This run uses the IHP SG13G2 PDK with a modified .lib file. The gates' delay, capacitance and power values were changed, so the results differ from those of the original IHP SG13G2. The other PDK files (.lef, .gds, wire RC) are unchanged.

===== src/rtl/decode_pkg.sv =====
// Shared constants and record types for the decode stage.
// Imported by insn_decoder and decode_pipe.
package decode_pkg;

    typedef enum logic [1:0] {
        CLS_R   = 2'd0,
        CLS_I   = 2'd1,
        CLS_J   = 2'd2,
        CLS_ILL = 2'd3
    } cls_e;

    typedef enum logic [1:0] {
        EMPTY = 2'd0,
        ONE   = 2'd1,
        TWO   = 2'd2
    } buf_state_e;

    localparam logic [5:0] OP_SPECIAL = 6'h00;
    localparam logic [5:0] OP_REGIMM  = 6'h01;
    localparam logic [5:0] OP_J       = 6'h02;
    localparam logic [5:0] OP_JAL     = 6'h03;
    localparam logic [5:0] OP_BEQ     = 6'h04;
    localparam logic [5:0] OP_BNE     = 6'h05;
    localparam logic [5:0] OP_BLEZ    = 6'h06;
    localparam logic [5:0] OP_BGTZ    = 6'h07;
    localparam logic [5:0] OP_ADDIU   = 6'h09;
    localparam logic [5:0] OP_SLTI    = 6'h0A;
    localparam logic [5:0] OP_SLTIU   = 6'h0B;
    localparam logic [5:0] OP_ANDI    = 6'h0C;
    localparam logic [5:0] OP_ORI     = 6'h0D;
    localparam logic [5:0] OP_XORI    = 6'h0E;
    localparam logic [5:0] OP_LUI     = 6'h0F;
    localparam logic [5:0] OP_LB      = 6'h20;
    localparam logic [5:0] OP_LW      = 6'h23;
    localparam logic [5:0] OP_LBU     = 6'h24;
    localparam logic [5:0] OP_SB      = 6'h28;
    localparam logic [5:0] OP_SW      = 6'h2B;

    localparam logic [5:0] F_SLL   = 6'h00;
    localparam logic [5:0] F_SRL   = 6'h02;
    localparam logic [5:0] F_SRA   = 6'h03;
    localparam logic [5:0] F_SLLV  = 6'h04;
    localparam logic [5:0] F_SRLV  = 6'h06;
    localparam logic [5:0] F_SRAV  = 6'h07;
    localparam logic [5:0] F_JR    = 6'h08;
    localparam logic [5:0] F_JALR  = 6'h09;
    localparam logic [5:0] F_MFHI  = 6'h10;
    localparam logic [5:0] F_MFLO  = 6'h12;
    localparam logic [5:0] F_MULT  = 6'h18;
    localparam logic [5:0] F_MULTU = 6'h19;
    localparam logic [5:0] F_DIV   = 6'h1A;
    localparam logic [5:0] F_DIVU  = 6'h1B;
    localparam logic [5:0] F_ADD   = 6'h20;
    localparam logic [5:0] F_ADDU  = 6'h21;
    localparam logic [5:0] F_SUB   = 6'h22;
    localparam logic [5:0] F_SUBU  = 6'h23;
    localparam logic [5:0] F_AND   = 6'h24;
    localparam logic [5:0] F_OR    = 6'h25;
    localparam logic [5:0] F_XOR   = 6'h26;
    localparam logic [5:0] F_NOR   = 6'h27;
    localparam logic [5:0] F_SLT   = 6'h2A;
    localparam logic [5:0] F_SLTU  = 6'h2B;

    typedef struct packed {
        logic [5:0] opcode;
        logic [4:0] rs;
        logic [4:0] rt;
        logic [4:0] rd;
        logic [4:0] sa;
        logic [5:0] func;
        cls_e       cls;
        logic       wr_en;
        logic [4:0] wr_reg;
    } dec_t;

    localparam int DEC_W = $bits(dec_t);

endpackage


===== src/rtl/insn_decoder.sv =====
// Combinational field split, class, immediate and writeback decode.
// Pure function of the instruction word.
module insn_decoder
    import decode_pkg::*;
#(
    parameter int IMM_W     = 32,
    parameter int MULDIV_EN = 1
) (
    input  logic [31:0]      insn,
    output logic [DEC_W-1:0] dec,
    output logic [IMM_W-1:0] imm
);

    logic [5:0]       op;
    logic [5:0]       fn;
    logic [4:0]       rt;
    logic [4:0]       rd;
    logic [IMM_W-1:0] sext;
    cls_e             cls;
    logic             wr;
    logic [4:0]       dst;
    logic             wr_en;
    dec_t             d;

    assign op   = insn[31:26];
    assign rt   = insn[20:16];
    assign rd   = insn[15:11];
    assign fn   = insn[5:0];
    assign sext = IMM_W'($signed(insn[15:0]));

    always_comb begin
        cls = CLS_ILL;
        wr  = 1'b0;
        dst = 5'd0;
        unique case (op)
            OP_SPECIAL: begin
                unique case (fn)
                    F_SLL, F_SRL, F_SRA, F_SLLV, F_SRLV, F_SRAV,
                    F_JALR, F_ADD, F_ADDU, F_SUB, F_SUBU,
                    F_AND, F_OR, F_XOR, F_NOR, F_SLT, F_SLTU: begin
                        cls = CLS_R;
                        wr  = 1'b1;
                        dst = rd;
                    end
                    F_JR: cls = CLS_R;
                    F_MULT, F_MULTU, F_DIV, F_DIVU: begin
                        if (MULDIV_EN != 0) cls = CLS_R;
                    end
                    F_MFHI, F_MFLO: begin
                        if (MULDIV_EN != 0) begin
                            cls = CLS_R;
                            wr  = 1'b1;
                            dst = rd;
                        end
                    end
                    default: ;
                endcase
            end
            OP_J: cls = CLS_J;
            OP_JAL: begin
                cls = CLS_J;
                wr  = 1'b1;
                dst = 5'd31;
            end
            OP_REGIMM: begin
                if (rt[4:1] == 4'd0) cls = CLS_I;
            end
            OP_BEQ, OP_BNE, OP_BLEZ, OP_BGTZ, OP_SB, OP_SW:
                cls = CLS_I;
            OP_ADDIU, OP_SLTI, OP_SLTIU, OP_ANDI, OP_ORI,
            OP_XORI, OP_LUI, OP_LB, OP_LW, OP_LBU: begin
                cls = CLS_I;
                wr  = 1'b1;
                dst = rt;
            end
            default: ;
        endcase
    end

    // LUI is the sign-extended immediate moved up by 16
    always_comb begin
        unique case (op)
            OP_ANDI, OP_ORI, OP_XORI: imm = IMM_W'(insn[15:0]);
            OP_LUI:                   imm = sext << 16;
            default:                  imm = sext;
        endcase
    end

    assign wr_en = wr && (dst != 5'd0);

    always_comb begin
        d.opcode = op;
        d.rs     = insn[25:21];
        d.rt     = rt;
        d.rd     = rd;
        d.sa     = insn[10:6];
        d.func   = fn;
        d.cls    = cls;
        d.wr_en  = wr_en;
        d.wr_reg = wr_en ? dst : 5'd0;
    end

    assign dec = d;

endmodule


===== src/rtl/decode_pipe.sv =====
// Decode stage: combinational decode into a 2-entry skid buffer
// with registered in_ready and a retired-decode counter.
module decode_pipe
    import decode_pkg::*;
#(
    parameter int PC_W      = 32,
    parameter int IMM_W     = 32,
    parameter int MULDIV_EN = 1,
    parameter int CNT_W     = 16
) (
    input  logic             clock,
    input  logic             reset_n,
    input  logic             flush,
    input  logic             in_valid,
    output logic             in_ready,
    input  logic [31:0]      in_insn,
    input  logic [PC_W-1:0]  in_pc,
    output logic             out_valid,
    input  logic             out_ready,
    output logic [5:0]       out_opcode,
    output logic [4:0]       out_rs,
    output logic [4:0]       out_rt,
    output logic [4:0]       out_rd,
    output logic [4:0]       out_sa,
    output logic [5:0]       out_func,
    output logic [IMM_W-1:0] out_imm,
    output logic [25:0]      out_target,
    output logic [PC_W-1:0]  out_pc,
    output logic [1:0]       out_class,
    output logic             out_wr_en,
    output logic [4:0]       out_wr_reg,
    output logic [CNT_W-1:0] decode_count
);

    logic [DEC_W-1:0] dec_vec;
    logic [IMM_W-1:0] dec_imm;

    insn_decoder #(
        .IMM_W     (IMM_W),
        .MULDIV_EN (MULDIV_EN)
    ) u_dec (
        .insn (in_insn),
        .dec  (dec_vec),
        .imm  (dec_imm)
    );

    buf_state_e       state, state_nx;
    logic             rdy;
    logic             push, pop;
    dec_t             h_dec, s_dec;
    logic [IMM_W-1:0] h_imm, s_imm;
    logic [PC_W-1:0]  h_pc, s_pc;

    assign push = in_valid && rdy && !flush;
    assign pop  = out_valid && out_ready && !flush;

    always_ff @(posedge clock or negedge reset_n) begin
        if (!reset_n) begin
            state <= EMPTY;
            rdy   <= 1'b0;
        end else begin
            state <= state_nx;
            rdy   <= (state_nx != TWO);
        end
    end

    always_comb begin
        state_nx = state;
        if (flush) begin
            state_nx = EMPTY;
        end else begin
            unique case (state)
                EMPTY: if (push) state_nx = ONE;
                ONE: begin
                    if (push && !pop)      state_nx = TWO;
                    else if (!push && pop) state_nx = EMPTY;
                end
                TWO:     if (pop) state_nx = ONE;
                default: state_nx = EMPTY;
            endcase
        end
    end

    always_comb begin
        out_valid = (state != EMPTY);
        in_ready  = rdy;
    end

    // Head refills from the skid slot, or directly from decode when
    // the buffer is empty or draining one-for-one.
    always_ff @(posedge clock or negedge reset_n) begin
        if (!reset_n) begin
            h_dec <= '0;
            h_imm <= '0;
            h_pc  <= '0;
            s_dec <= '0;
            s_imm <= '0;
            s_pc  <= '0;
        end else begin
            if (push && (state == EMPTY || (state == ONE && pop))) begin
                h_dec <= dec_t'(dec_vec);
                h_imm <= dec_imm;
                h_pc  <= in_pc;
            end else if (pop && state == TWO) begin
                h_dec <= s_dec;
                h_imm <= s_imm;
                h_pc  <= s_pc;
            end
            if (push && state == ONE && !pop) begin
                s_dec <= dec_t'(dec_vec);
                s_imm <= dec_imm;
                s_pc  <= in_pc;
            end
        end
    end

    always_ff @(posedge clock or negedge reset_n) begin
        if (!reset_n) decode_count <= '0;
        else if (pop) decode_count <= decode_count + 1'b1;
    end

    assign out_opcode = h_dec.opcode;
    assign out_rs     = h_dec.rs;
    assign out_rt     = h_dec.rt;
    assign out_rd     = h_dec.rd;
    assign out_sa     = h_dec.sa;
    assign out_func   = h_dec.func;
    assign out_target = {h_dec.rs, h_dec.rt, h_dec.rd, h_dec.sa, h_dec.func};
    assign out_class  = h_dec.cls;
    assign out_wr_en  = h_dec.wr_en;
    assign out_wr_reg = h_dec.wr_reg;
    assign out_imm    = h_imm;
    assign out_pc     = h_pc;

endmodule

===== config.mk =====
export PLATFORM = ihp-sg13g2
export DESIGN_NAME = decode_pipe
export DESIGN_NICKNAME = d
export VERILOG_FILES = /design/src/rtl/decode_pkg.sv /design/src/rtl/insn_decoder.sv /design/src/rtl/decode_pipe.sv
export SDC_FILE = /design/constraint.sdc
export NUM_CORES = 1
export LEC_CHECK = 0
export ABC_CLOCK_PERIOD_IN_PS = 1950
export BUFFER_PORTS_ARGS = -buffer_cell sg13g2_buf_2
export CAP_MARGIN = 10
export CORE_MARGIN = 18
export CORE_UTILIZATION = 55
export CTS_BUF_LIST = sg13g2_buf_8 sg13g2_buf_16
export CTS_CLUSTER_DIAMETER = 120
export DETAILED_ROUTE_END_ITERATION = 16
export LIB_FILES = /design/modified/sg13g2_stdcell_typ_1p20V_25C.lib
export PLACE_DENSITY = 0.84
export SYNTH_ARGS = -nofsm -noshare
export SYNTH_HDL_FRONTEND = slang
export SYNTH_SLANG_ARGS = --single-unit
export TNS_END_PERCENT = 5

===== constraint.sdc =====
create_clock -name clock -period 1.95 [get_ports clock]
set_clock_uncertainty 0.15 [all_clocks]
set_input_delay 0.195 -clock clock [delete_from_list [all_inputs] [get_ports clock]]
set_output_delay 0.195 -clock clock [all_outputs]
set_load 0.05 [all_outputs]

===== ihp-sg13g2_excerpts/config.mk =====
# Excerpt of ihp-sg13g2/config.mk
# A value set with ?= is a default, which the design's own settings replace.
export DONT_USE_CELLS += \
sg13g2_lgcp_1 \
sg13g2_sighold \
sg13g2_slgcp_1 \
sg13g2_dfrbp_2
export IO_PLACER_V ?= Metal2
export IO_PLACER_H ?= Metal3
export MIN_ROUTING_LAYER    ?= Metal2
export MAX_ROUTING_LAYER    ?= Metal5

===== ihp-sg13g2_excerpts/tech.lef =====
# Excerpt of ihp-sg13g2/lef/sg13g2_tech.lef
LAYER Metal2
  TYPE ROUTING ;
  DIRECTION VERTICAL ;
  PITCH 0.48 ;
  WIDTH 0.20 ;
END Metal2
LAYER Metal3
  TYPE ROUTING ;
  DIRECTION HORIZONTAL ;
  PITCH 0.42 ;
  WIDTH 0.20 ;
END Metal3
LAYER Metal4
  TYPE ROUTING ;
  DIRECTION VERTICAL ;
  PITCH 0.48 ;
  WIDTH 0.20 ;
END Metal4
LAYER Metal5
  TYPE ROUTING ;
  DIRECTION HORIZONTAL ;
  PITCH 0.42 ;
  WIDTH 0.20 ;
END Metal5
# Excerpt of ihp-sg13g2/lef/sg13g2_stdcell.lef
SITE CoreSite
  CLASS CORE ;
  SIZE 0.48 BY 3.78 ;
END CoreSite

===== ihp-sg13g2_excerpts/setRC.tcl =====
# Excerpt of ihp-sg13g2/setRC.tcl
# Resistance in kohm and capacitance in pF, per um of wire. Final timing uses extracted values instead.
set_layer_rc -layer Metal2 -resistance 2.53519E-03 -capacitance 1.69121E-04
set_layer_rc -layer Metal3 -resistance 1.54329E-03 -capacitance 1.82832E-04
set_layer_rc -layer Metal4 -resistance 6.31424E-04 -capacitance 1.66454E-04
set_layer_rc -layer Metal5 -resistance 6.84051E-04 -capacitance 8.57431E-05
set_wire_rc -signal -resistance 2.07259E-03 -capacitance 1.73072E-04
set_wire_rc -clock -resistance 2.48603E-03 -capacitance 1.44812E-04

===== ihp-sg13g2_excerpts/modified/cells.lib =====
/* modified .lib (not the original values) */
/* An excerpt, not the whole library; the values are the modified ones that the flow read. Cells:
   for some kinds of gate, the type with the most total area after synthesis (run 1). Some cells of
   the worst setup path after synthesis (run 1) are included. Delay tables are given for some arcs
   of that path, cut to the rows and columns near its slews and loads. Of an arc's conditions, only
   those that set its delay on the path are kept. Further tables are examples, with their first few
   index points only. Everything else is left out. */
/* /design/modified/sg13g2_stdcell_typ_1p20V_25C.lib (modified) */
library (sg13g2_stdcell_typ_1p20V_25C) {
  delay_model : table_lookup;
  capacitive_load_unit (1,pf);
  leakage_power_unit : "1pW";
  time_unit : "1ns";
  voltage_unit : "1V";
  nom_voltage : 1.2;
  power_lut_template (POWER_7x7ds1) {
    variable_1 : input_transition_time;
    variable_2 : total_output_net_capacitance;
  }
  lu_table_template (TIMING_DELAY_7x7ds1) {
    variable_1 : input_net_transition;
    variable_2 : total_output_net_capacitance;
  }
  power_lut_template (passive_POWER_7x1ds1) {
    variable_1 : input_transition_time;
  }
  cell (sg13g2_a22oi_1) {
    area : 10.8486;
    cell_leakage_power : 69.4325;
    pin (Y) {
      direction : "output";
      function : "!((A1*A2)+(B1*B2))";
      max_capacitance : 0.3;
      timing () {
        related_pin : "A1";
        timing_sense : negative_unate;
        timing_type : combinational;
        cell_rise (TIMING_DELAY_7x7ds1) {
          index_1 ("0.0186, 0.0966");
          index_2 ("0.001, 0.0234");
          values ( \
            "0.0746239, 0.256059", \
            "0.113199, 0.302021" \
          );
        }
      }
    }
    pin (A1) {
      direction : "input";
      capacitance : 0.00356915;
    }
    pin (A2) {
      direction : "input";
      capacitance : 0.00356004;
    }
    pin (B1) {
      direction : "input";
      capacitance : 0.00349355;
    }
    pin (B2) {
      direction : "input";
      capacitance : 0.0034677;
    }
  }
  cell (sg13g2_and2_1) {
    area : 9.072;
    cell_leakage_power : 88.0704;
    pin (X) {
      direction : "output";
      function : "(A*B)";
      max_capacitance : 0.3;
      timing () {
        related_pin : "A";
        timing_sense : positive_unate;
        timing_type : combinational;
        cell_rise (TIMING_DELAY_7x7ds1) {
          index_1 ("0.174, 0.3294");
          index_2 ("0.001, 0.0234");
          values ( \
            "0.19377, 0.308116", \
            "0.242135, 0.361207" \
          );
        }
      }
    }
    pin (A) {
      direction : "input";
      capacitance : 0.00244086;
    }
    pin (B) {
      direction : "input";
      capacitance : 0.00243468;
    }
  }
  cell (sg13g2_buf_2) {
    area : 9.072;
    cell_leakage_power : 152.498;
    pin (X) {
      direction : "output";
      function : "A";
      max_capacitance : 0.6;
      timing () {
        related_pin : "A";
        timing_sense : positive_unate;
        timing_type : combinational;
        cell_rise (TIMING_DELAY_7x7ds1) {
          index_1 ("0.0186, 0.0966");
          index_2 ("0.001, 0.0468");
          values ( \
            "0.0616751, 0.138822", \
            "0.102859, 0.181195" \
          );
        }
      }
    }
    pin (A) {
      direction : "input";
      capacitance : 0.00332646;
    }
  }
  cell (sg13g2_dfrbpq_1) {
    area : 48.9888;
    cell_leakage_power : 285.889;
    pin (Q) {
      direction : "output";
      function : "IQ";
      max_capacitance : 0.3;
      timing () {
        related_pin : "CLK";
        timing_sense : non_unate;
        timing_type : rising_edge;
        cell_rise (TIMING_DELAY_7x7ds1) {
          index_1 ("0.0186, 0.0966");
          index_2 ("0.039, 0.0648");
          values ( \
            "0.442336, 0.562359", \
            "0.506234, 0.625659" \
          );
        }
      }
    }
    pin (CLK) {
      direction : "input";
      capacitance : 0.00235423;
      internal_power () {
        rise_power (passive_POWER_7x1ds1) {
          index_1 ("0.0186, 0.0966, 0.174");
          values ( \
            "0.00938978, 0.00906142, 0.00908386" \
          );
        }
      }
    }
    pin (D) {
      direction : "input";
      capacitance : 0.00120668;
    }
    pin (RESET_B) {
      direction : "input";
      capacitance : 0.00432366;
    }
    ff (IQ,IQN) {
      clear : "RESET_B'";
      clocked_on : "CLK";
      next_state : "D";
    }
  }
  cell (sg13g2_inv_1) {
    area : 5.4432;
    cell_leakage_power : 36.5419;
    pin (Y) {
      direction : "output";
      function : "!(A)";
      max_capacitance : 0.3;
      timing () {
        related_pin : "A";
        timing_sense : negative_unate;
        timing_type : combinational;
        cell_rise (TIMING_DELAY_7x7ds1) {
          index_1 ("0.0186, 0.0966, 0.174");
          index_2 ("0.001, 0.0234");
          values ( \
            "0.0213873, 0.0882928", \
            "0.0414267, 0.132474", \
            "0.0514377, 0.167471" \
          );
        }
      }
    }
    pin (A) {
      direction : "input";
      capacitance : 0.00252336;
    }
  }
  cell (sg13g2_mux2_1) {
    area : 18.144;
    cell_leakage_power : 105.926;
    pin (X) {
      direction : "output";
      function : "(!S*A0)+(S*A1)";
      max_capacitance : 0.3;
      timing () {
        related_pin : "A0";
        timing_sense : positive_unate;
        timing_type : combinational;
        cell_rise (TIMING_DELAY_7x7ds1) {
          index_1 ("0.0186, 0.0966");
          index_2 ("0.001, 0.0234, 0.039");
          values ( \
            "0.110423, 0.209128, 0.27117", \
            "0.16006, 0.25923, 0.321407" \
          );
        }
      }
      internal_power () {
        related_pin : "S";
        rise_power (POWER_7x7ds1) {
          index_1 ("0.0186, 0.0966, 0.174");
          index_2 ("0.001, 0.0234, 0.039");
          values ( \
            "0.00580913, 0.00605272, 0.00607032", \
            "0.00575068, 0.00598191, 0.00601928", \
            "0.00573071, 0.00591663, 0.00595605" \
          );
        }
      }
    }
    pin (A0) {
      direction : "input";
      capacitance : 0.00244688;
    }
    pin (A1) {
      direction : "input";
      capacitance : 0.00253846;
    }
    pin (S) {
      direction : "input";
      capacitance : 0.00444427;
    }
  }
  cell (sg13g2_nand2_1) {
    area : 7.2576;
    cell_leakage_power : 39.8103;
    pin (Y) {
      direction : "output";
      function : "!(A*B)";
      max_capacitance : 0.3;
    }
    pin (A) {
      direction : "input";
      capacitance : 0.00314566;
    }
    pin (B) {
      direction : "input";
      capacitance : 0.00324615;
    }
  }
  cell (sg13g2_nand4_1) {
    area : 10.8864;
    pin (Y) {
      direction : "output";
      function : "!(A*B*C*D)";
      max_capacitance : 0.3;
      timing () {
        related_pin : "C";
        timing_sense : negative_unate;
        timing_type : combinational;
        cell_fall (TIMING_DELAY_7x7ds1) {
          index_1 ("0.174, 0.3294, 0.6408");
          index_2 ("0.001, 0.0234");
          values ( \
            "0.135039, 0.344487", \
            "0.164161, 0.39599", \
            "0.203328, 0.483791" \
          );
        }
      }
      timing () {
        related_pin : "D";
        timing_sense : negative_unate;
        timing_type : combinational;
        cell_fall (TIMING_DELAY_7x7ds1) {
          index_1 ("0.0186, 0.0966");
          index_2 ("0.001, 0.0234");
          values ( \
            "0.0912519, 0.286979", \
            "0.119673, 0.318984" \
          );
        }
      }
    }
    pin (A) {
      direction : "input";
      capacitance : 0.00312942;
    }
    pin (B) {
      direction : "input";
      capacitance : 0.00328127;
    }
    pin (C) {
      direction : "input";
      capacitance : 0.00330169;
    }
    pin (D) {
      direction : "input";
      capacitance : 0.00326928;
    }
  }
  cell (sg13g2_nor2_1) {
    area : 7.2576;
    cell_leakage_power : 40.6325;
    pin (Y) {
      direction : "output";
      function : "!(A+B)";
      max_capacitance : 0.3;
    }
    pin (A) {
      direction : "input";
      capacitance : 0.00276702;
    }
    pin (B) {
      direction : "input";
      capacitance : 0.00265634;
    }
  }
  cell (sg13g2_nor4_2) {
    area : 21.7728;
    pin (Y) {
      direction : "output";
      function : "!(A+B+C+D)";
      max_capacitance : 0.6;
      timing () {
        related_pin : "D";
        timing_sense : negative_unate;
        timing_type : combinational;
        cell_rise (TIMING_DELAY_7x7ds1) {
          index_1 ("0.174, 0.3294, 0.6408");
          index_2 ("0.001, 0.0468");
          values ( \
            "0.105454, 0.396764", \
            "0.130703, 0.454894", \
            "0.167762, 0.558823" \
          );
        }
      }
    }
    pin (A) {
      direction : "input";
      capacitance : 0.00524058;
    }
    pin (B) {
      direction : "input";
      capacitance : 0.00520262;
    }
    pin (C) {
      direction : "input";
      capacitance : 0.00516157;
    }
    pin (D) {
      direction : "input";
      capacitance : 0.00503591;
    }
  }
  cell (sg13g2_o21ai_1) {
    area : 9.072;
    cell_leakage_power : 72.1848;
    pin (Y) {
      direction : "output";
      function : "!((A1+A2)*B1)";
      max_capacitance : 0.3;
      timing () {
        related_pin : "A1";
        timing_sense : negative_unate;
        timing_type : combinational;
        cell_rise (TIMING_DELAY_7x7ds1) {
          index_1 ("0.0186, 0.0966");
          index_2 ("0.001, 0.0234, 0.039");
          values ( \
            "0.0641678, 0.214682, 0.317745", \
            "0.0915344, 0.245791, 0.349125" \
          );
        }
      }
      internal_power () {
        related_pin : "B1";
        rise_power (POWER_7x7ds1) {
          index_1 ("0.0186, 0.0966, 0.174");
          index_2 ("0.001, 0.0234, 0.039");
          values ( \
            "0.00163983, 0.00213711, 0.00212973", \
            "0.00149133, 0.00190857, 0.0019463", \
            "0.0016349, 0.0017685, 0.00190053" \
          );
        }
      }
    }
    pin (A1) {
      direction : "input";
      capacitance : 0.00354013;
    }
    pin (A2) {
      direction : "input";
      capacitance : 0.00350763;
    }
    pin (B1) {
      direction : "input";
      capacitance : 0.00337011;
    }
  }
  cell (sg13g2_or2_1) {
    area : 9.072;
    cell_leakage_power : 108.001;
    pin (X) {
      direction : "output";
      function : "(A+B)";
      max_capacitance : 0.3;
      timing () {
        related_pin : "A";
        timing_sense : positive_unate;
        timing_type : combinational;
        cell_rise (TIMING_DELAY_7x7ds1) {
          index_1 ("0.0186, 0.0966, 0.174");
          index_2 ("0.001, 0.0234");
          values ( \
            "0.054112, 0.117447", \
            "0.0897892, 0.153627", \
            "0.112797, 0.177469" \
          );
        }
      }
    }
    pin (A) {
      direction : "input";
      capacitance : 0.0021725;
    }
    pin (B) {
      direction : "input";
      capacitance : 0.00202147;
    }
  }
  cell (sg13g2_xnor2_1) {
    area : 14.5152;
    cell_leakage_power : 151.918;
    pin (Y) {
      direction : "output";
      function : "!(A^B)";
      max_capacitance : 0.3;
      timing () {
        related_pin : "B";
        timing_sense : positive_unate;
        timing_type : combinational;
        when : "A";
        cell_fall (TIMING_DELAY_7x7ds1) {
          index_1 ("0.174, 0.3294");
          index_2 ("0.001, 0.0234");
          values ( \
            "0.107283, 0.188828", \
            "0.132917, 0.216732" \
          );
        }
      }
    }
    pin (A) {
      direction : "input";
      capacitance : 0.00652128;
    }
    pin (B) {
      direction : "input";
      capacitance : 0.00590244;
    }
  }
}

The following results are with the modified .lib, not the original.
Yosys cells after proc, flatten, opt, wreduce, memory -nomap -nowiden:

Index checks and enable logic that the tools add are counted.

* reductions and logical operators: 30
* equality and inequality tests: 45
* add/subtract/negate cells: 1
* mux-type cells: 21

Operator list (number)
* two-way mux 32 bit: 4
* == test 6 bit, second input constant: 15
* two-way mux 40 bit: 2
* case mux 32 bit (2 select lines): 1
* == test 6 x 4 -> 1 bit, second input constant: 9
* == test 6 x 3 -> 1 bit, second input constant: 7
* == test 6 x 5 -> 1 bit, second input constant: 6
* == test 6 x 2 -> 1 bit, second input constant: 4
* OR reduction 24 bit: 1
* OR reduction 19 bit: 1
* adder 16 x 1 -> 16 bit, second input constant: 1
* OR reduction 16 bit: 1
* case mux 5 bit (3 select lines): 1
* two-way mux 2 bit: 7
* logical AND 1 bit: 12
* zero test 6 bit: 2
* OR reduction 11 bit: 1
* two-way mux 5 bit: 2
* OR reduction 10 bit: 1
* case mux 2 bit (4 select lines): 1
* == test 6 x 1 -> 1 bit, second input constant: 1
* case mux 2 bit (3 select lines): 1
* nonzero test 5 bit: 1
* zero test 4 bit: 1
* 11 further kinds: 14

* logic and storage cells: 122
* input bits: 69
* output and inout port bits: 148
* flip-flop bits (word level): 227

Depth between registers and ports, before layout:

Gate-level depths: netlist (run 1).

* word-level depth: 9
* mapped depth: 9
* depth with buffers taken out: 5

Modules after synthesis:

A second synthesis (run 1) with hierarchy kept.

* cells, all modules: 797
* area total of the unflattened synthesis: 19483.0 sq um

Modules (own cells, without submodules)
* decode_pipe: cells an instance 662, seq. area each 11120.5 sq um, area an instance 18258.3 sq um, instances 1
* insn_decoder: cells an instance 135, seq. area each 0.0 sq um, area an instance 1224.7 sq um, instances 1

Worst setup path before layout (run 1):

Ideal clock, no wire load.

* kind: flip-flop to flip-flop
* start: register decode_count[2]
* end: register decode_count[15]
* stages on the path, launching flop included: 7
* period minus slack after synthesis: 1.977 ns
* arrival: 1.607 ns
* path slack: -0.027 ns
* cells stage by stage: dfrbpq_1 nand4_1 nor4_2 and2_1 buf_2 nand4_1 xnor2_1

* cells in the longest elaborated chain, start to end: 1

Ends and longest elaborated chain
* from (decl): line decode_pipe.sv:32 `output logic [CNT_W-1:0] decode_count`
* from (signal assigned): line decode_pipe.sv:119 `else if (pop) decode_count <= decode_count + 1'b1;`
* adder 16 x 1 -> 16 bit: line decode_pipe.sv:119

Every way passes these cells.
A chain may end at the register's enable or synchronous reset.

Final worst setup path (run 1):

* start: register rdy, in the netlist in_ready
* end: register h_dec (netlist bit out_wr_reg[1])

* cells in the longest elaborated chain, start to end: 4
* elaborated cells between the ends (all ways): 5
* those cells by class: mux (1); reduce/logical (4)

Ends and longest elaborated chain
* from (decl): line decode_pipe.sv:48 `logic rdy;`
* from (signal assigned): line decode_pipe.sv:63 `rdy <= (state_nx != TWO);`
* logical AND 1 bit (*) (2 in series): line decode_pipe.sv:54 `assign push = in_valid && rdy && !flush;`
* logical AND 1 bit (*): line decode_pipe.sv:100 `if (push && (state == EMPTY || (state == ONE && pop))) begin`
* two-way mux 40 bit / nonzero test 2 bit (equally long branches)
* to (signal assigned): line decode_pipe.sv:101 `h_dec <= dec_t'(dec_vec);`
* to (decl): line decode_pipe.sv:50 `dec_t h_dec, s_dec;`

Mark *: on every way between the ends. The rest lies on a longest branch, timed or not.

Cells and area after synthesis (run 1), for the excerpt's cell types:

Instances and area
* dfrbpq_1: number 227, area of all instances 11120.5 sq um
* mux2_1: number 194, area of all instances 3519.9 sq um
* o21ai_1: number 83, area of all instances 753.0 sq um
* nand2_1: number 91, area of all instances 660.4 sq um
* a22oi_1: number 40, area of all instances 433.9 sq um
* buf_2: number 36, area of all instances 326.6 sq um
* xnor2_1: number 10, area of all instances 145.2 sq um
* nor2_1: number 19, area of all instances 137.9 sq um
* inv_1: number 12, area of all instances 65.3 sq um
* nor4_2: number 3, area of all instances 65.3 sq um
* and2_1: number 5, area of all instances 45.4 sq um
* nand4_1: number 4, area of all instances 43.5 sq um
* or2_1: number 2, area of all instances 18.1 sq um
* types not in the excerpt (19): number 132, area of all instances 1435.2 sq um
* total: number 858, area of all instances 18770.3 sq um

Worst setup path after synthesis (run 1), arc by arc:

Ideal clock, no wire load.

* kind: flip-flop to flip-flop
* clock arrival at the launching flip-flop: 0.0000 ns

Arc by arc
* dfrbpq_1: timing arc CLK to Q, edge in and out rise to rise, input transition 0.0000 ns, output load 0.0634 pF, arc delay 0.5405 ns
* nand4_1: timing arc C to Y, edge in and out rise to fall, input transition 0.4396 ns, output load 0.0074 pF, arc delay 0.2496 ns
* nor4_2: timing arc D to Y, edge in and out fall to rise, input transition 0.1889 ns, output load 0.0186 pF, arc delay 0.2214 ns
* and2_1: timing arc A to X, edge in and out rise to rise, input transition 0.2323 ns, output load 0.0034 pF, arc delay 0.2243 ns
* buf_2: timing arc A to X, edge in and out rise to rise, input transition 0.0576 ns, output load 0.0196 pF, arc delay 0.1138 ns
* nand4_1: timing arc D to Y, edge in and out rise to fall, input transition 0.0575 ns, output load 0.0059 pF, arc delay 0.1484 ns
* xnor2_1: timing arc B to Y, edge in and out fall to fall, input transition 0.1788 ns, output load 0.0012 pF, arc delay 0.1089 ns

* arrival: 1.6068 ns
* required time: 1.5799 ns
* path slack: -0.0269 ns

The following results are with the modified .lib, not the original.
==> results.cfg, run 1 <==
[logic_synthesis]
synth_nets = 927
syn_inst = 858
synth_top_cell_area_share = 0.592
synth_top_area_cell = dfrbpq_1
ys_ff_latch = 227
yosysSeqAreaShare = 0.592
ys_types = 32
synth_area_leaders = dfrbpq_1 (59%), mux2_1 (19%), o21ai_1 (4.0%)
synth_common_cells = dfrbpq_1 (227), mux2_1 (194), nand2_1 (91), o21ai_1 (83)
syn-cell-area_mm2 = 0.0188
syn_area_per_cell_um2 = 21.9
yosys_warnings = 1
synth_ff_type = dfrbpq_1
yosysMostFrequentCell = dfrbpq_1

[grt]
grt_max_degree = 9
grt_pass1_vias = 8126
antenna_found_initial = 0
track_usage = 0.109
overflow = 0
grt_pass1_wl_mm = 61.1

[layout]
nets = 1290
final_layout_size_suffix_gt1_frac = 0.253
fillers = 1323
area_delta_synth_final_pct = 25.7
final_util = 0.705
regMostFlops = s_dec
final_cells = 1223
diodes = 0
largest_reg_flops = 40

[die]
die_y_um = 221
taps = 0
boundaryPins = 217
core_area_mm2 = 0.0334
start_util = 0.561
rows = 48
die_w_um = 221
dieArea_mm2 = 0.0487

[pwr]
ir_drop_mv = 4.90
p_per_area_mw_per_mm2 = 603
cellLeakagePower_nw = 458

[critical_path]
crit_chain = nand2_2 -> nor3_1 -> nand2b_1 -> buf_4 -> buf_1 -> buf_1 -> a22oi_1
cpMostUsedCell = buf_1
path_delay_family = buffers and inverters
start_kind = flop
worstPathMaxFanout = 8
required_ns = 1.89
rr_startpoint = in_ready
critPathSlowestCell = dfrbpq_1
ff2ff_setup_slack_ns = 0.07
ff2ff_path_depth = 7
critPathBufInv = 3
slowest_delay_ns = 0.34
critPathKind = flop to flop
critical_path_arrival_ns = 1.83
r2r_end = out_wr_reg[1]
cp.depth = 7
cp-end-kind = flop

[place]
dp.cells = 1126
portBuffers = 216
dpl.hpwl_mm = 29.8
place.gp.congestion = 0.575

[routing]
drc = 0
totalWireLength_mm = 40.6
routed_via_density = 6.37
post_drt_wl_per_cell_um = 33.2
ant_nets = 0
first_pass_iters = 5
drtIter0Drc = 442
num_vias = 7796

[min_path]
hold_start = in_insn[17]
hold_depth = 2
hold_class = input port to flop
hold_path_end = out_rt[1]

[flow_run]
maxCapViolCount = 0

[cts]
cts_root_buf = buf_8
clkTransAtPathRegs_ns = 0.03
tritoncts = built
cts_htree_levels = 3
cts_buffers = 38
cts_max_path_buffers = 3
clk-insertion-delay-late_ns = 0.35
clkSinkCount = 227

[timing]
finalCritPeriodShare = 0.964
setup_violations = 0
max_freq_mhz = 532
tightest_slew_ns = 0.418
rsz0062_at_grt = true
drv_slew = 0
drv_fanout = 0
post-route-min-period_ns = 1.88
relSlewSlack = 0.833
hold_viol = 0

[outcome]
status = completed
worst max path at each step:
stage                         start  slack (ns)               end
finish                     in_ready        0.07     out_wr_reg[1]
detailed placement      in_insn[29]        0.03       out_imm[21]
global placement        in_insn[29]        0.05       out_imm[21]
CTS                        state[0]        0.02         out_rt[0]
floorplan           decode_count[0]        0.03  decode_count[15]
global route               in_ready       -0.02     out_wr_reg[1]
cell families (layout without fill, tap and decap cells):
logic type / after synthesis / in the layout / synth area share
buf+inv: 103 / 468 / 0.0536
compound gates: 156 / 156 / 0.0813
mux: 196 / 196 / 0.190
simple gates: 160 / 160 / 0.0706
xor+xnor: 16 / 16 / 0.0124
flops: 227 / 227 / 0.592
layout by cell type, fill, tap and decap left out:
cell             n
a22oi_1         40
nor2b_2          1
dfrbpq_1       223
buf_1          111
or4_2            1
a21oi_2          3
nor4_1           2
or2_1            2
buf_16          32
nand3b_1         1
nor3_1           4
mux2_1         194
buf_4           12
xor2_1           6
dlygate4sd3_1   54
buf_2          234
nand2b_1         9
a21o_1           2
o21ai_1         83
buf_8           13
nor2b_1         10
nand2b_2         2
mux2_2           2
and2_1           5
nand4_1          4
inv_1           12
a221oi_1         3
nor2_1          19
nand2_1         89
nand2_2          3
a21oi_1         25
nand3_1          5
xnor2_1         10
nor4_2           3
dfrbpq_2         4
layout make-up:
| type | instances | area (um2) | area share |
|---|---|---|---|
| flip-flops and latches | 227 | 11100 | 0.472 |
| multi-input cells | 528 | 6660 | 0.282 |
| repair buffers | 414 | 4060 | 0.172 |
| clock buffers | 42 | 1690 | 0.0715 |
| inverters | 12 | 65.3 | 0.00277 |
timing repair:
action                                  in CTS  in global routing
gates resized for setup                      0                 12
endpoints found under the setup margin       0                 57
hold buffers                                54                  0
hold endpoints to repair                   109                  0
setup buffers                                0                  1
per-stage QoR:
step	setup TNS, ns	power, W	cell area, um2	hold WS, ns	setup WS, ns
5_1_grt	-0.0681	0.0146	23600	0.000458	-0.0228
4_1_cts	0	0.0142	23500	0.00371	0.0177
6_report	0	0.0142	23600	0.0268	0.0694
3_5_place_dp	0	0.00934	21000	0.249	0.0252
2_1_floorplan	0	0.00842	18800	0.121	0.0316
3_3_place_gp	0	0.00924	21000	0.247	0.0464
per-layer routing:
| metal | global-route usage | share of wire | vias up | routed length (um) |
|---|---|---|---|---|
| Metal1 | - | - | 3910 | - |
| Metal2 | 0.277 | 0.53 | 3698 | 21700 |
| Metal3 | 0.169 | 0.44 | 184 | 17900 |
| Metal4 | 0.0000904 | 0.024 | 4 | 982 |
| Metal5 | 0 | 0.000074 | - | 3 |
power breakdown:
group,internal (W),switching (W),total (W)
sequential,0.00650,0.000423,0.00692
clock,0.00341,0.00141,0.00482
combinational,0.000910,0.00159,0.00250
total,0.0108,0.00342,0.0142
Power figures use the tool's default switching activity.
==> run 2: changes to the inputs <==
- BUFFER_PORTS_ARGS: -buffer_cell sg13g2_buf_2 -> -buffer_cell sg13g2_buf_1
- CORE_UTILIZATION: 55 -> 30
- PLACE_DENSITY: 0.84 -> 0.51
The following results are with the modified .lib, not the original.
==> results.cfg, run 2 (synthesis gave the netlist of run 1 again) <==
[timing]
drv_fanout = 0
hold_viol = 0
rsz0062_at_grt = true
tightest_slew_ns = 0.345
setup_violations = 0
max_freq_mhz = 548
finalCritPeriodShare = 0.935
drv_slew = 0
relSlewSlack = 0.862
post-route-min-period_ns = 1.82

[critical_path]
worstPathMaxFanout = 8
critPathKind = input port to flop
critical_path_arrival_ns = 1.81
start_kind = input port
ff2ff_setup_slack_ns = 0.14
required_ns = 1.94
cp-end-kind = flop

[routing]
ant_nets = 0
drtIter0Drc = 255
drc = 0
routed_via_density = 6.04
first_pass_iters = 4
num_vias = 7393
post_drt_wl_per_cell_um = 34.5
totalWireLength_mm = 42.3

[layout]
final_cells = 1225
layout_commonest_cell = buf_1
area_delta_synth_final_pct = 23.9
largest_reg_flops = 40
regMostFlops = s_dec
layout_common_cells = buf_1 (321), dfrbpq_1 (224), mux2_1 (194)
final_layout_size_suffix_gt1_frac = 0.0898
nets = 1291
final_util = 0.379
diodes = 0

[grt]
grt_pass1_wl_mm = 62.9
antenna_found_initial = 0
track_usage = 0.0672
grt_pass1_vias = 8322
overflow = 0
grt_max_degree = 9

[pwr]
p_per_area_mw_per_mm2 = 603
clkPwrFrac = 0.346
cellLeakagePower_nw = 1260
ir_drop_mv = 6.17
p_switching_w = 0.00342
combinationalPowerShare = 0.164
p_int_w = 0.0106
swShare = 0.243
seq_power_share = 0.490

[cts]
clkSinkCount = 227
cts_root_buf = buf_8
tritoncts = built
clk-insertion-delay-late_ns = 0.35
cts_max_path_buffers = 3
cts_buffers = 38
clkTransAtPathRegs_ns = 0.03
cts_htree_levels = 3

[die]
dieArea_mm2 = 0.0819
rows = 65
die_w_um = 286
taps = 0
boundaryPins = 217
core_area_mm2 = 0.0613
start_util = 0.306
die_y_um = 286

[outcome]
status = completed

[flow_run]
maxCapViolCount = 0

[place]
place.gp.congestion = 0.507
portBuffers = 216
dp.cells = 1135
dpl.hpwl_mm = 32.9

[min_path]
hold_class = input port to flop
==> run 2: cell types whose count changed in the layout (fill, tap and decap cells not counted), sizes merged <==
cell,change
inv,+2
dlygate4sd3,-11
buf,+11
==> run 2: power groups by stage <==
stage	clock network (W)	logic (W)	registers (W)
6_report	0.00485	0.00230	0.00688
3_3_place_gp	0	0.00225	0.00692
4_1_cts	0.00490	0.00233	0.00690
2_1_floorplan	0	0.000886	0.00753
3_5_place_dp	0	0.00226	0.00694
5_1_grt	0.00509	0.00248	0.00697
==> run 2: what timing repair did <==
action                                  in CTS  in global routing
setup buffers                                0                  4
hold endpoints to repair                    87                  0
resized for setup                            0                  3
endpoints found under the setup margin       0                 17
hold buffers                                43                  0
==> run 2: final cells by class <==
cell class                 count  area (um2)
fill                        3725       38100
inverter                      12        65.3
clock buffer                  41        1660
sequential                   227       11100
clock inverter                 2        16.3
timing repair buffer         415        3740
multi-input combinational    528        6650
==> run 2: metal layers <==
layer	track usage	wire, um	up-vias
Metal3	0.117	20300	29
Metal4	0	87	0
Metal5	0	0	-
Metal1	-	-	3904
Metal2	0.155	22000	3460
==> run 2: critical path, cell delays in order <==
cell and delay (ns):
dlygate4sd3_1 0.40, buf_1 0.15, nand2b_2 0.14, or2_1 0.10, buf_2 0.13, buf_1 0.23
mux2_1 0.30, mux2_1 0.16
==> run 2: per-stage QoR <==
step	hold slack, ns	TNS (ns)	worst slack (ns)	power [W]	area, um2
detailed placement	0.269	-0.403	-0.107	0.00919	20800
CTS	0.00772	0	0.0648	0.0141	23200
global route	0.0107	-0.0224	-0.00640	0.0146	23300
floorplan	0.121	0	0.0316	0.00842	18800
global placement	0.267	-0.284	-0.109	0.00917	20800
finish	0.0318	0	0.126	0.0140	23300
==> run 2: worst paths after layout <==
kind                                  startpoint  cells after the start          endpoint
worst max-delay path                       flush                      8       out_func[4]
worst min-delay path                 in_insn[12]                      3         s_imm[12]
worst max register to register          state[0]                      6         out_rt[1]
worst min register to register  decode_count[15]                      1  decode_count[15]
max in group asynchronous                reset_n                      4          s_pc[13]
min in group asynchronous                reset_n                      2         s_dec[34]
==> run 3: changes to the inputs <==
- PLACE_DENSITY: 0.51 -> not set
The following results are with the modified .lib, not the original.
==> results.cfg, run 3 (synthesis gave the netlist of run 1 again) <==
[outcome]
status = completed

[timing]
setup_violations = 0
max_freq_mhz = 549
post-route-min-period_ns = 1.82
hold_viol = 0
finalCritPeriodShare = 0.933
drv_slew = 0
relSlewSlack = 0.869
drv_fanout = 0
setup_tns_ns = 0
rsz0062_at_grt = false
tightest_slew_ns = 0.329

[layout]
largest_reg_flops = 40
final_cells = 1220
regMostFlops = s_dec
nets = 1287
layout_common_cells = buf_1 (323), dfrbpq_1 (223), mux2_1 (194)
fillers = 3704
area_delta_synth_final_pct = 23.4
final_layout_size_suffix_gt1_frac = 0.0877
diodes = 0
layout_commonest_cell = buf_1
final_util = 0.378

[cts]
clkTransAtPathRegs_ns = 0.03
cts_buffers = 38
postCtsSetupBuffers = 0
clkSinkCount = 227
cts_root_buf = buf_8
clk-insertion-delay-late_ns = 0.35
cts_max_path_buffers = 3
cts_htree_levels = 3
tritoncts = built

[die]
rows = 65
core_area_mm2 = 0.0613
boundaryPins = 217
start_util = 0.306
die_w_um = 286
taps = 0
die_y_um = 286
dieArea_mm2 = 0.0819

[critical_path]
worstPathMaxFanout = 8
cpMostUsedCell = mux2_1
cp-end-kind = flop
critical_path_arrival_ns = 1.81
crit_chain = nand2b_1 -> or2_2 -> buf_4 -> buf_1 -> mux2_1 -> mux2_1
required_ns = 1.94
critPathKind = flop to flop
slowest_delay_ns = 0.34
start_kind = flop
critPathSlowestCell = dfrbpq_1

[routing]
routed_via_density = 6.17
first_pass_iters = 4
drc = 0
post_drt_wl_per_cell_um = 35.0
num_vias = 7525
totalWireLength_mm = 42.8
drtIter0Drc = 282
ant_nets = 0

[flow_run]
maxCapViolCount = 0

[grt]
grt_pass1_wl_mm = 63.7
track_usage = 0.0676
grt_max_degree = 9
antenna_found_initial = 0
overflow = 0
grt_pass1_vias = 8289

[pwr]
p_switching_w = 0.00342
clkPwrFrac = 0.346
cellLeakagePower_nw = 1260
p_int_w = 0.0106
swShare = 0.243
seq_power_share = 0.489
p_per_area_mw_per_mm2 = 607
combinationalPowerShare = 0.165
ir_drop_mv = 6.60
p_total_w = 0.0141

[place]
dpl.hpwl_mm = 33.1
portBuffers = 216
dp.cells = 1135
place.gp.congestion = 0.493

[min_path]
hold_class = input port to flop
## run 3: critical path: cells and delay by family, from the launching register on
kind	cells	cell delay (ns)
buffers and inverters	2	0.34
flip-flops	1	0.34
multiplexers	2	0.44
AND/OR/NAND/NOR	2	0.34
## run 3: per-stage QoR
| step | instance area [um2] | hold slack, ns | setup WS, ns |
|---|---|---|---|
| after global placement | 20800 | 0.265 | -0.0512 |
| after CTS | 23200 | 0.00281 | 0.0677 |
| after global routing | 23200 | 0.00950 | 0.000658 |
| after floorplan | 18800 | 0.121 | 0.0316 |
| after detailed placement | 20800 | 0.268 | -0.0764 |
| final | 23200 | 0.0378 | 0.130 |
## run 3: path summary, 6_finish.rpt
path | startpoint | endpoint | slack [ns] | cells after the start
worst min register to register | decode_count[15] | decode_count[15] | 0.27 | 1
worst max-delay path | state[0] | out_pc[18] | 0.13 | 6
max in group asynchronous | reset_n | out_rs[4] | 0.95 | 4
worst max register to register | state[0] | out_pc[18] | 0.13 | 6
min in group asynchronous | reset_n | out_imm[17] | 0.13 | 2
worst min-delay path | in_insn[3] | s_imm[3] | 0.04 | 3
## run 3: layout make-up
class	count	area (um2)	area share
Clock buffer	42	1690	0.0728
Multi-Input combinational cell	528	6660	0.287
Timing Repair Buffer	411	3630	0.157
Inverter	12	65.3	0.00282
Sequential cell	227	11100	0.480
## run 3: routing by layer
layer   vias to the layer above  wire length (um)  GRT usage  share of wire
Metal2                     3571             22500      0.162           0.53
Metal1                     3896                 -          -              -
Metal4                        0               312          0         0.0073
Metal3                       58             20000      0.113           0.47
Metal5                        -                 0          0              0
## run 3: timing repair
| action | 4_1_cts | 5_1_grt |
|---|---|---|
| setup endpoints to repair | 13 | 84 |
| hold buffers | 43 | 0 |
| hold endpoints to repair | 83 | 0 |
| resized for setup | 2 | 5 |
| pin swaps | 0 | 0 |
## run 3: power by group through the flow
| stage | registers (W) | logic, W | clock network, W |
|---|---|---|---|
| after floorplan | 0.00753 | 0.000886 | 0 |
| after global placement | 0.00690 | 0.00224 | 0 |
| after detailed placement | 0.00694 | 0.00227 | 0 |
| after CTS | 0.00690 | 0.00235 | 0.00492 |
| after global routing | 0.00697 | 0.00250 | 0.00509 |
| final | 0.00688 | 0.00231 | 0.00487 |
